**src/rtl/comp_mult_pkg.sv**
```systemverilog
// Shared constants for the comp_mult memory arbitration slice.
package comp_mult_pkg;

    // Arbitration mode selectors for the FIXED_PRIO parameter
    localparam int unsigned ARB_RR    = 0;
    localparam int unsigned ARB_FIXED = 1;

    // Requester tags carried alongside a memory command
    typedef enum logic {
        REQ_OP  = 1'b0,   // operand fetch
        REQ_RES = 1'b1    // result writeback
    } req_tag_e;

endpackage

```
**src/rtl/comp_mult_rr_arb2.sv**
```systemverilog
// Two-way arbiter: combinational grant pick plus a last-grant pointer flop.
module comp_mult_rr_arb2
    import comp_mult_pkg::*;
#(
    parameter int unsigned FIXED_PRIO = ARB_RR
) (
    input  logic       clk,
    input  logic       rst_n,
    input  logic       sw_rst,
    input  logic [1:0] req,
    output logic [1:0] gnt
);

    req_tag_e last_gnt;

    // Grant pick: lone requester wins; on contention fixed priority or the one not served last
    always_comb begin
        gnt = '0;
        if (rst_n && !sw_rst) begin
            case (req)
                2'b01:   gnt = 2'b01;
                2'b10:   gnt = 2'b10;
                2'b11: begin
                    if (FIXED_PRIO == ARB_FIXED || last_gnt == REQ_RES) begin
                        gnt = 2'b01;
                    end else begin
                        gnt = 2'b10;
                    end
                end
                default: gnt = '0;
            endcase
        end
    end

    // Pointer follows accepted commands only; resets so requester 0 wins the first tie
    always_ff @(posedge clk or negedge rst_n) begin
        if (!rst_n) begin
            last_gnt <= REQ_RES;
        end else if (sw_rst) begin
            last_gnt <= REQ_RES;
        end else if (gnt[0]) begin
            last_gnt <= REQ_OP;
        end else if (gnt[1]) begin
            last_gnt <= REQ_RES;
        end
    end

endmodule

```
**src/rtl/comp_mult_mem_arb.sv**
```systemverilog
// Two-requester arbiter in front of the single-port mem_1rw: registered command
// stage, tagged read-return pipeline and per-requester rvalid decode.
module comp_mult_mem_arb
    import comp_mult_pkg::*;
#(
    parameter int unsigned SYS_AW     = 16,
    parameter int unsigned MEM_DW     = 8,
    parameter int unsigned FIXED_PRIO = ARB_RR
) (
    input  logic              clk,
    input  logic              rst_n,
    input  logic              sw_rst,
    input  logic              rq0_val,
    output logic              rq0_rdy,
    input  logic              rq0_we,
    input  logic [SYS_AW-1:0] rq0_addr,
    input  logic [MEM_DW-1:0] rq0_wdata,
    output logic              rq0_rvalid,
    input  logic              rq1_val,
    output logic              rq1_rdy,
    input  logic              rq1_we,
    input  logic [SYS_AW-1:0] rq1_addr,
    input  logic [MEM_DW-1:0] rq1_wdata,
    output logic              rq1_rvalid,
    output logic [MEM_DW-1:0] rd_data,
    output logic              mem_ce,
    output logic              mem_we,
    output logic [SYS_AW-1:0] mem_addr,
    output logic [MEM_DW-1:0] mem_wr_data,
    input  logic [MEM_DW-1:0] mem_rd_data
);

    logic [1:0]        gnt;
    logic              acc;
    logic              sel_we;
    logic [SYS_AW-1:0] sel_addr;
    logic [MEM_DW-1:0] sel_wdata;
    req_tag_e          cmd_tag;
    req_tag_e          rd_tag;
    logic              rd_pend;

    comp_mult_rr_arb2 #(
        .FIXED_PRIO(FIXED_PRIO)
    ) u_arb (
        .clk   (clk),
        .rst_n (rst_n),
        .sw_rst(sw_rst),
        .req   ({rq1_val, rq0_val}),
        .gnt   (gnt)
    );

    assign rq0_rdy = gnt[0];
    assign rq1_rdy = gnt[1];
    assign acc     = |gnt;

    // Command mux: route the granted requester's fields to the command register
    always_comb begin
        sel_we    = rq0_we;
        sel_addr  = rq0_addr;
        sel_wdata = rq0_wdata;
        if (gnt[1]) begin
            sel_we    = rq1_we;
            sel_addr  = rq1_addr;
            sel_wdata = rq1_wdata;
        end
    end

    // Command register: one-cycle strobe per accept; address/data hold otherwise
    always_ff @(posedge clk or negedge rst_n) begin
        if (!rst_n) begin
            mem_ce      <= 1'b0;
            mem_we      <= 1'b0;
            mem_addr    <= '0;
            mem_wr_data <= '0;
            cmd_tag     <= REQ_OP;
        end else if (sw_rst) begin
            mem_ce      <= 1'b0;
            mem_we      <= 1'b0;
            mem_addr    <= '0;
            mem_wr_data <= '0;
            cmd_tag     <= REQ_OP;
        end else begin
            mem_ce <= acc;
            mem_we <= acc && sel_we;
            if (acc) begin
                mem_addr    <= sel_addr;
                mem_wr_data <= sel_wdata;
                cmd_tag     <= gnt[1] ? REQ_RES : REQ_OP;
            end
        end
    end

    // Read return: tag follows the access into the data cycle, then decodes to rvalid
    always_ff @(posedge clk or negedge rst_n) begin
        if (!rst_n) begin
            rd_pend    <= 1'b0;
            rd_tag     <= REQ_OP;
            rq0_rvalid <= 1'b0;
            rq1_rvalid <= 1'b0;
            rd_data    <= '0;
        end else if (sw_rst) begin
            rd_pend    <= 1'b0;
            rd_tag     <= REQ_OP;
            rq0_rvalid <= 1'b0;
            rq1_rvalid <= 1'b0;
            rd_data    <= '0;
        end else begin
            rd_pend    <= mem_ce && !mem_we;
            rd_tag     <= cmd_tag;
            rq0_rvalid <= rd_pend && (rd_tag == REQ_OP);
            rq1_rvalid <= rd_pend && (rd_tag == REQ_RES);
            if (rd_pend) begin
                rd_data <= mem_rd_data;
            end
        end
    end

endmodule

```
**config.mk**
```make
export PLATFORM = ihp-sg13g2
export DESIGN_NAME = comp_mult_mem_arb
export DESIGN_NICKNAME = d
export VERILOG_FILES = /design/src/rtl/comp_mult_pkg.sv /design/src/rtl/comp_mult_rr_arb2.sv /design/src/rtl/comp_mult_mem_arb.sv
export SDC_FILE = /design/constraint.sdc
export NUM_CORES = 1
export LEC_CHECK = 0
export BUFFER_PORTS_ARGS = -buffer_cell sg13g2_buf_2
export CORE_UTILIZATION = 43
export CTS_BUF_LIST = sg13g2_buf_4 sg13g2_buf_8 sg13g2_buf_16
export DETAILED_ROUTE_END_ITERATION = 7
export HOLD_SLACK_MARGIN = 0.1
export PLACE_DENSITY = 0.75
export SETUP_SLACK_MARGIN = 0.15
export SYNTH_ARGS = -nofsm -noshare
export SYNTH_HDL_FRONTEND = slang
export SYNTH_SLANG_ARGS = --single-unit
```
**constraint.sdc**
```tcl
create_clock -name clk -period 0.9 [get_ports clk]
set_clock_uncertainty 0.05 [all_clocks]
set_input_delay 0 -clock clk [delete_from_list [all_inputs] [get_ports clk]]
set_output_delay 0 -clock clk [all_outputs]
set_load 0.01 [all_outputs]
```
==> reports/metrics.csv, run 1 <==
metric;value;unit
worst setup margin;-0.0738;ns
Worst-Margin Slew;0.216;ns
H-tree Lvls;3;
CP max FO;8;
Clock Tree Buf Depth;2;
largest family of logic cells by synthesized area;compound AO/OA/AOI/OAI gates;
CTS clk-pin slew, worst paths;0.04;ns
RSZ-0062 raised after global routing;true;
register area share after synthesis;56.7;%
syn nets;258;
WL per Instance;25.9;µm
max_cap viols;0;
violated checks;setup timing;
final std cells w/o fill;399;
Syn Area/Cell;17.7;µm²
CTS tree;done;
vias per inst;5.45;
worst ir drop on vdd;5.21;mV
Starting Density;44.6;%
post-synth cell types;20;
Tightest Hold Check Type;in2reg;
CP Data Required Time;0.95;ns
CP Capture Type;flip-flop;
via count;2176;
Critical Path Start Type;flip-flop;
diode count;0;
final wirelength;10300;µm
Die ar.;15500;µm²
Slew HR;91.4;%
buffers added on ports;100;
layout filler cell count;310;
pins over their fanout limit;0;
core box area;7760;µm²
crit path kind;reg2reg;
# rows;23;
DR DRC count;0;
cell count after synthesis;195;
most frequent cells in the layout;buf_2, dlygate4sd3_1, nand2_1;
total leakage power;172;nW
global-route wire length before repair;15400;µm
Final Hold Viols;0;
Area Overhead vs Synth;76.2;%
root buf cell;buf_4;
final number of setup-violating endpoints;25;
Sink Count;40;
Synth Cell Area;3460;µm²
post-synthesis compound-gate area fraction;23.5;%
Max Freq;1030;MHz
number of global-route vias before repair;2177;
IO Pins;101;
XOR/XNOR Fraction of Synth Area;0;%
share of layout cells above drive strength 1;39.6;%
period utilization;108;%
hold_ws;0.0647;ns
Pre-antenna DRT Iters;4;
gpl congestion;0.527;
yosys warns;1;
# nets final;464;
die height;125;µm
Final Max Slew Viols;0;
All-Layer GR Usage;9.02;%
multiplexer share of the synthesized area;0;%
Die X;125;µm
worst path arrival time;1.02;ns
status;finished with violations;
dpl cells;313;
commonest non-fill, non-tap cell in the layout;buf_2;
Worst-Skew Late Latency;0.22;ns
half-perimeter wire length after placement;6790;µm
grt total ovfl;0;
synthesized flop and latch total;40;
power per cell area;644;nW/µm²
largest net degree at the start of global routing;9;
antenna-violating nets left;0;
post-synthesis simple-gate area fraction;11.7;%
Initial DRC Count;130;
crit path time final;0.974;ns
number of tapcells;0;
CTS Buf Count;9;
initial antenna violation count;0;
==> logic make-up (layout without fill, tap and decap cells) <==
group	Yosys count	in the layout
buffers and inverters	20	224
flip-flops	40	40
AND/OR/NAND/NOR	52	52
AO/OA/AOI/OAI	83	83
==> sequential cells by signal (all words and copies together) (netlist names) <==
name            flops
mem_addr           16
mem_wr_data         8
rd_data             8
cmd_tag             1
mem_ce              1
mem_we              1
rd_pend             1
rd_tag              1
rq0_rvalid          1
rq1_rvalid          1
u_arb.last_gnt      1
==> cell type report <==
type / count / area (µm²) / area share (%)
repair buffers: 209 / 2630 / 43.1
flip-flops and latches: 40 / 1960 / 32.2
multi-input cells: 135 / 1290 / 21.2
clock buffers: 9 / 131 / 2.14
inverters: 6 / 81.6 / 1.34
==> routing by layer <==
| layer | part of all wire (%) | wire length, µm | GRT usage, % |
|---|---|---|---|
| Metal3 | 35 | 3600 | 11.1 |
| Metal2 | 60 | 6180 | 26.8 |
| Metal5 | 0.058 | 6 | 0 |
| Metal4 | 5.2 | 541 | 0.307 |
==> power breakdown <==
| part | internal, mW | switching [mW] |
|---|---|---|
| registers | 2.51 | 0.0298 |
| logic | 0.379 | 0.245 |
| clock network | 0.367 | 0.391 |
| total | 3.25 | 0.666 |
==> cell usage after synthesis (all sizes together) <==
library cell  count  area share [%]
nor3              2            0.52
nand3b            1            0.37
or3               1            0.37
a22oi             1            0.31
inv               6             1.8
nand4             1            0.31
o21ai            24             6.3
and3              1            0.37
buf              14             6.3
a21o              1            0.37
nand2            44             9.2
a21oi            57              17
dfrbpq           40              57
nor2b             2            0.52
==> per-stage QoR <==
stage | TNS, ns | power, mW | area (µm²) | util, % | worst slack, ns
global route | -2.60 | 4.05 | 6090 | 78.5 | -0.130
CTS | -0.450 | 3.89 | 5930 | 76.4 | -0.0497
detailed placement | -0.315 | 2.97 | 4620 | 59.5 | -0.0344
global placement | -0.0120 | 2.96 | 4620 | 59.5 | -0.00830
floorplan | 0 | 2.73 | 3570 | - | 0.0593
finish | -0.848 | 3.92 | 6090 | 78.5 | -0.0738
==> timing repair <==
action / in CTS / in global routing
pin swaps: 2 / 2
setup buffers: 7 / 3
resized for setup: 9 / 15
endpoints found under the setup margin: 28 / 36
endpoints found under the hold margin: 45 / 1
hold buffers: 65 / 2
==> final timing paths <==
path,slack (ns),endpoint,cells after the start,startpoint
hold reg to reg,0.20,rd_pend,1,mem_we
max in group asynchronous,0.30,rd_tag,3,rst_n
min in group asynchronous,0.18,mem_addr[14],3,rst_n
setup reg to reg,-0.07,mem_addr[11],8,u_arb.last_gnt
setup / recovery,-0.07,mem_addr[11],8,u_arb.last_gnt
hold / removal,0.06,mem_ce,4,rst_n
==> worst max-delay path, stage by stage, from the launching register on <==
cell      delay (ns)
dfrbpq_2        0.20
nor2b_1         0.04
or3_1           0.17
buf_8           0.11
inv_16          0.04
buf_16          0.07
buf_1           0.07
a21oi_2         0.04
a21oi_2         0.07
(Power assumes the default switching activity.)
==> inputs of run 2 (changes only) <==
Settings changed: CORE_UTILIZATION 43 to 44, CTS_BUF_LIST sg13g2_buf_4 sg13g2_buf_8 sg13g2_buf_16 to sg13g2_buf_4 sg13g2_buf_8, PLACE_DENSITY 0.75 to default, PLACE_DENSITY_LB_ADDON from default to 0.25.
==> run 2 against run 1 <==
The flow still finishes with violations (setup timing). Routed wire length up 2.6%. Critical path depth unchanged. Worst setup slack better by 0.0052 ns. Cell area up 1.8%. Combinational power up 4.8%. Sequential power about the same. Final cell count down 0.25%. Utilization up 2.3 points. Non-clock buffer count down 1. Via count up 2.4%. Die area down 1.6%. Register-to-register slack about the same. Critical path type unchanged.
==> reports/metrics.csv, run 2 (same netlist as run 1, synthesis figures left out) <==
metric;value;unit
Pre-antenna DRT Iters;4;
vias per inst;5.60;
buffers added on ports;100;
Slew HR;90.6;%
number of global-route vias before repair;2251;
Worst-Margin Slew;0.237;ns
power per cell area;637;nW/µm²
total leakage power;164;nW
Clock Tree Buf Depth;2;
WL Metal4;394;µm
violated checks;setup timing;
CP max stage cell;dfrbpq_2;
Final Max Slew Viols;0;
CP max FO;7;
CP Data Required Time;0.95;ns
antenna-violating nets left;0;
die height;124;µm
Worst-Skew Late Latency;0.22;ns
Max Freq;1030;MHz
most frequent cells in the layout;buf_2, dlygate4sd3_1, nand2_1;
All-Layer GR Usage;9.50;%
WL per Instance;26.6;µm
slowest stage delay, CP;0.20;ns
layout filler cell count;283;
Critical Path Start Type;flip-flop;
top flop regs;mem_addr (16), mem_wr_data (8), rd_data (8);
core box area;7680;µm²
worst setup margin;-0.0686;ns
wl on Metal2;6440;µm
Area Overhead vs Synth;79.4;%
global-route wire length before repair;16200;µm
worst ir drop on vdd;5.02;mV
CTS Buf Count;9;
status;finished with violations;
Largest Register;mem_addr;
# rows;23;
CP cell instances;nor2b_2, or3_1, buf_8, inv_16, buf_16, buf_8, a21oi_2, a21oi_2;
pins over their fanout limit;0;
period utilization;108;%
max_cap viols;0;
root buf cell;buf_4;
crit path time final;0.969;ns
largest net degree at the start of global routing;9;
Metal3 wire len;3760;µm
gpl congestion;0.567;
final wirelength;10600;µm
Final Util;80.8;%
RSZ-0062 raised after global routing;true;
via count;2229;
crit path kind;reg2reg;
Starting Density;45.0;%
number of tapcells;0;
IO Pins;101;
H-tree Lvls;3;
share of layout cells above drive strength 1;42.2;%
CP Capture Type;flip-flop;
DR DRC count;0;
area of the multi-input gates;1350;µm²
diode count;0;
max FFs per register;16;
Die X;124;µm
initial antenna violation count;0;
# nets final;463;
Final Hold Viols;0;
Initial DRC Count;119;
FF/Latch Area;1960;µm²
half-perimeter wire length after placement;6770;µm
commonest non-fill, non-tap cell in the layout;buf_2;
CTS tree;done;
final number of setup-violating endpoints;26;
grt total ovfl;0;
Tightest Hold Check Type;in2reg;
Place WS;-0.0540;ns
Die ar.;15300;µm²
CTS clk-pin slew, worst paths;0.04;ns
Sink Count;40;
worst path arrival time;1.02;ns
## run 2: through the flow
stage	TNS [ns]	power [mW]	hold WS [ns]	cell area, µm²	cells
floorplan	0	2.73	0.00872	3570	195
global placement	0	2.96	0.123	4650	317
detailed placement	-0.426	2.97	0.130	4650	317
CTS	-0.310	3.92	0.116	6030	395
global route	-2.32	4.08	0.138	6200	398
finish	-0.889	3.95	0.124	6200	398
## run 2: power breakdown
group / switching (mW) / internal [mW] / total, mW
Sequential: 0.0277 / 2.51 / 2.54
Clock: 0.398 / 0.367 / 0.765
Combinational: 0.263 / 0.390 / 0.654
## run 2: cell type report
class                   instances  share of cell area, %
clock buffers                   9                   2.11
inverters                       6                   1.32
multi-input cells             135                   21.7
flip-flops and latches         40                   31.6
repair buffers                208                   43.3
## run 2: worst max-delay path: cells and delay by family, from the launching register on
kind	cells	cell delay (ns)
flip-flops	1	0.20
buffers and inverters	4	0.28
AO/OA/AOI/OAI	2	0.10
AND/OR/NAND/NOR	2	0.20
## run 2: path summary, 6_finish.rpt
kind / from / to / slack, ns / cells after the start
min in group asynchronous: rst_n / u_arb.last_gnt / 0.13 / 2
hold / removal: sw_rst / mem_wr_data[0] / 0.12 / 5
hold reg to reg: mem_we / rd_pend / 0.21 / 1
setup / recovery: u_arb.last_gnt / mem_addr[6] / -0.07 / 8
setup reg to reg: u_arb.last_gnt / mem_addr[6] / -0.07 / 8
max in group asynchronous: rst_n / mem_wr_data[4] / 0.30 / 3
## run 2: metal layers
layer / track usage (%) / part of all wire, %
Metal4: 0.338 / 3.7
Metal2: 28.0 / 61
Metal5: 0 / 0
Metal3: 11.9 / 35
## run 2: timing repair
action                                  in CTS  in global routing
pin swaps                                    5                 10
setup buffers                                6                  3
gates cloned                                 0                  0
endpoints found under the setup margin      29                 33
gates resized for setup                     17                 27
endpoints found under the hold margin       41                  0
hold buffers                                63                  0
==> inputs of run 3 (changes only) <==
Settings changed: SETUP_SLACK_MARGIN 0.15 to default.
==> run 3 against run 2 <==
The run still ends with setup timing unresolved. Final cell count increased by 1.3%. Sequential share of layout area up 0.98 points. Register-to-register slack got worse by 0.03 ns. Non-clock buffer count increased by 5. Largest power group unchanged. Critical path type unchanged.
==> reports/metrics.csv, run 3 (same netlist as run 1, synthesis figures left out) <==
metric;value;unit
Critical Path Start Type;flip-flop;
worst r2r path cells;7;
largest net degree at the start of global routing;9;
number of tapcells;0;
Clock Tree Buf Depth;2;
CP cell instances;nand2_1, nand4_1, buf_2, inv_8, buf_16, a21oi_1, a21oi_1;
CTS tree;done;
# nets final;468;
RSZ-0062 raised after global routing;true;
layout filler cell count;287;
grt total ovfl;0;
worst path arrival time;1.05;ns
worst ir drop on vdd;6.16;mV
total leakage power;172;nW
Buf/Inv on CP;3;
Sink Count;40;
die height;124;µm
Tightest Hold Check Type;in2async;
top flop regs;mem_addr (16), mem_wr_data (8), rd_data (8);
via count;2249;
Final Max Slew Viols;0;
antenna-violating nets left;0;
crit-path most repeated cell;a21oi_1;
half-perimeter wire length after placement;6770;µm
status;finished with violations;
max_cap viols;0;
Critical Path Sink;mem_addr[6];
IO Pins;101;
Worst path depth;7;
dpl cells;319;
Starting Density;45.0;%
crit path time final;1.00;ns
most frequent cells in the layout;buf_2, dlygate4sd3_1, nand2_1;
Die X;124;µm
final number of setup-violating endpoints;28;
CP Capture Type;flip-flop;
CP Data Required Time;0.94;ns
gpl congestion;0.573;
Final Hold Viols;0;
violated checks;setup timing;
Place WS;-0.0895;ns
All-Layer GR Usage;9.29;%
share of layout cells above drive strength 1;37.5;%
final std cells w/o fill;403;
reg-to-reg endpoint;mem_addr[6];
CP max stage cell;dfrbpq_2;
period utilization;111;%
CP max FO;8;
initial antenna violation count;0;
diode count;0;
number of global-route vias before repair;2247;
H-tree Lvls;3;
r2r startpoint;u_arb.last_gnt;
Area Overhead vs Synth;74.0;%
CTS Buf Count;9;
# rows;23;
CTS clk-pin slew, worst paths;0.04;ns
power per cell area;651;nW/µm²
vias per inst;5.58;
CP delay by family, top;buffers and inverters;
Max Freq;999;MHz
Worst-Margin Slew;0.205;ns
DR DRC count;0;
buffers added on ports;100;
worst setup margin;-0.101;ns
global-route wire length before repair;15600;µm
Initial DRC Count;123;
Largest Register;mem_addr;
crit path kind;reg2reg;
CP Launch Point;u_arb.last_gnt;
FF/Latch Area;1960;µm²
final wirelength;10900;µm
WL per Instance;27.0;µm
commonest non-fill, non-tap cell in the layout;buf_2;
area of the multi-input gates;1250;µm²
max FFs per register;16;
Slew HR;91.8;%
Die ar.;15300;µm²
core box area;7680;µm²
Worst-Skew Late Latency;0.22;ns
Pre-antenna DRT Iters;4;
slowest stage delay, CP;0.19;ns
setup slack, reg-to-reg;-0.10;ns
pins over their fanout limit;0;
root buf cell;buf_4;
run 3: changes by cell type in the layout (fill, tap and decap cells not counted), moves of 2 or more:
cell / before / now
a21oi_1: 24 / 41
a21oi_2: 33 / 16
buf_2: 100 / 108
buf_1: 25 / 30
buf_8: 10 / 6
buf_4: 13 / 11
run 3: worst min path at each step:
stage | cells after the start | slack (ns) | to
after floorplan | 1 | 0.009 | rq0_rvalid
after global placement | 2 | 0.12 | u_arb.last_gnt
after detailed placement | 2 | 0.12 | u_arb.last_gnt
after CTS | 4 | 0.10 | mem_ce
after global routing | 2 | 0.12 | mem_addr[2]
final | 2 | 0.11 | mem_addr[2]
run 3: power breakdown:
part | total [mW] | switching, mW | internal, mW
Sequential | 2.54 | 0.0294 | 2.51
Combinational | 0.624 | 0.253 | 0.371
Clock | 0.755 | 0.388 | 0.366
run 3: layout make-up:
type,instances,area share (%)
clock buffers,9,2.17
inverters,6,1.06
flip-flops and latches,40,32.6
repair buffers,213,43.3
multi-input cells,135,20.8
run 3: per-stage QoR:
stage / setup TNS, ns / total power [mW] / area [µm²] / hold WS, ns / util (%)
after CTS: -0.397 / 3.87 / 5840 / 0.102 / 76.0
after global placement: -0.666 / 2.95 / 4560 / 0.124 / 59.4
final: -1.51 / 3.92 / 6020 / 0.108 / 78.4
after global routing: -3.03 / 4.03 / 6020 / 0.117 / 78.4
after detailed placement: -1.18 / 2.96 / 4560 / 0.123 / 59.4
after floorplan: 0 / 2.72 / 3460 / 0.00872 / -
run 3: routing by layer:
metal	global-route usage [%]	part of all wire (%)	wire length, µm
Metal2	25.4	54	5880
Metal3	13.3	39	4280
Metal4	0.185	6.8	745
Metal5	0	0	0
run 3: what timing repair did:
| action | in CTS | in global routing |
|---|---|---|
| hold buffers | 62 | 0 |
| setup buffers | 8 | 6 |
| pin swaps | 4 | 12 |
| setup endpoints to repair | 26 | 27 |
| resized for setup | 6 | 19 |
| hold endpoints to repair | 40 | 0 |
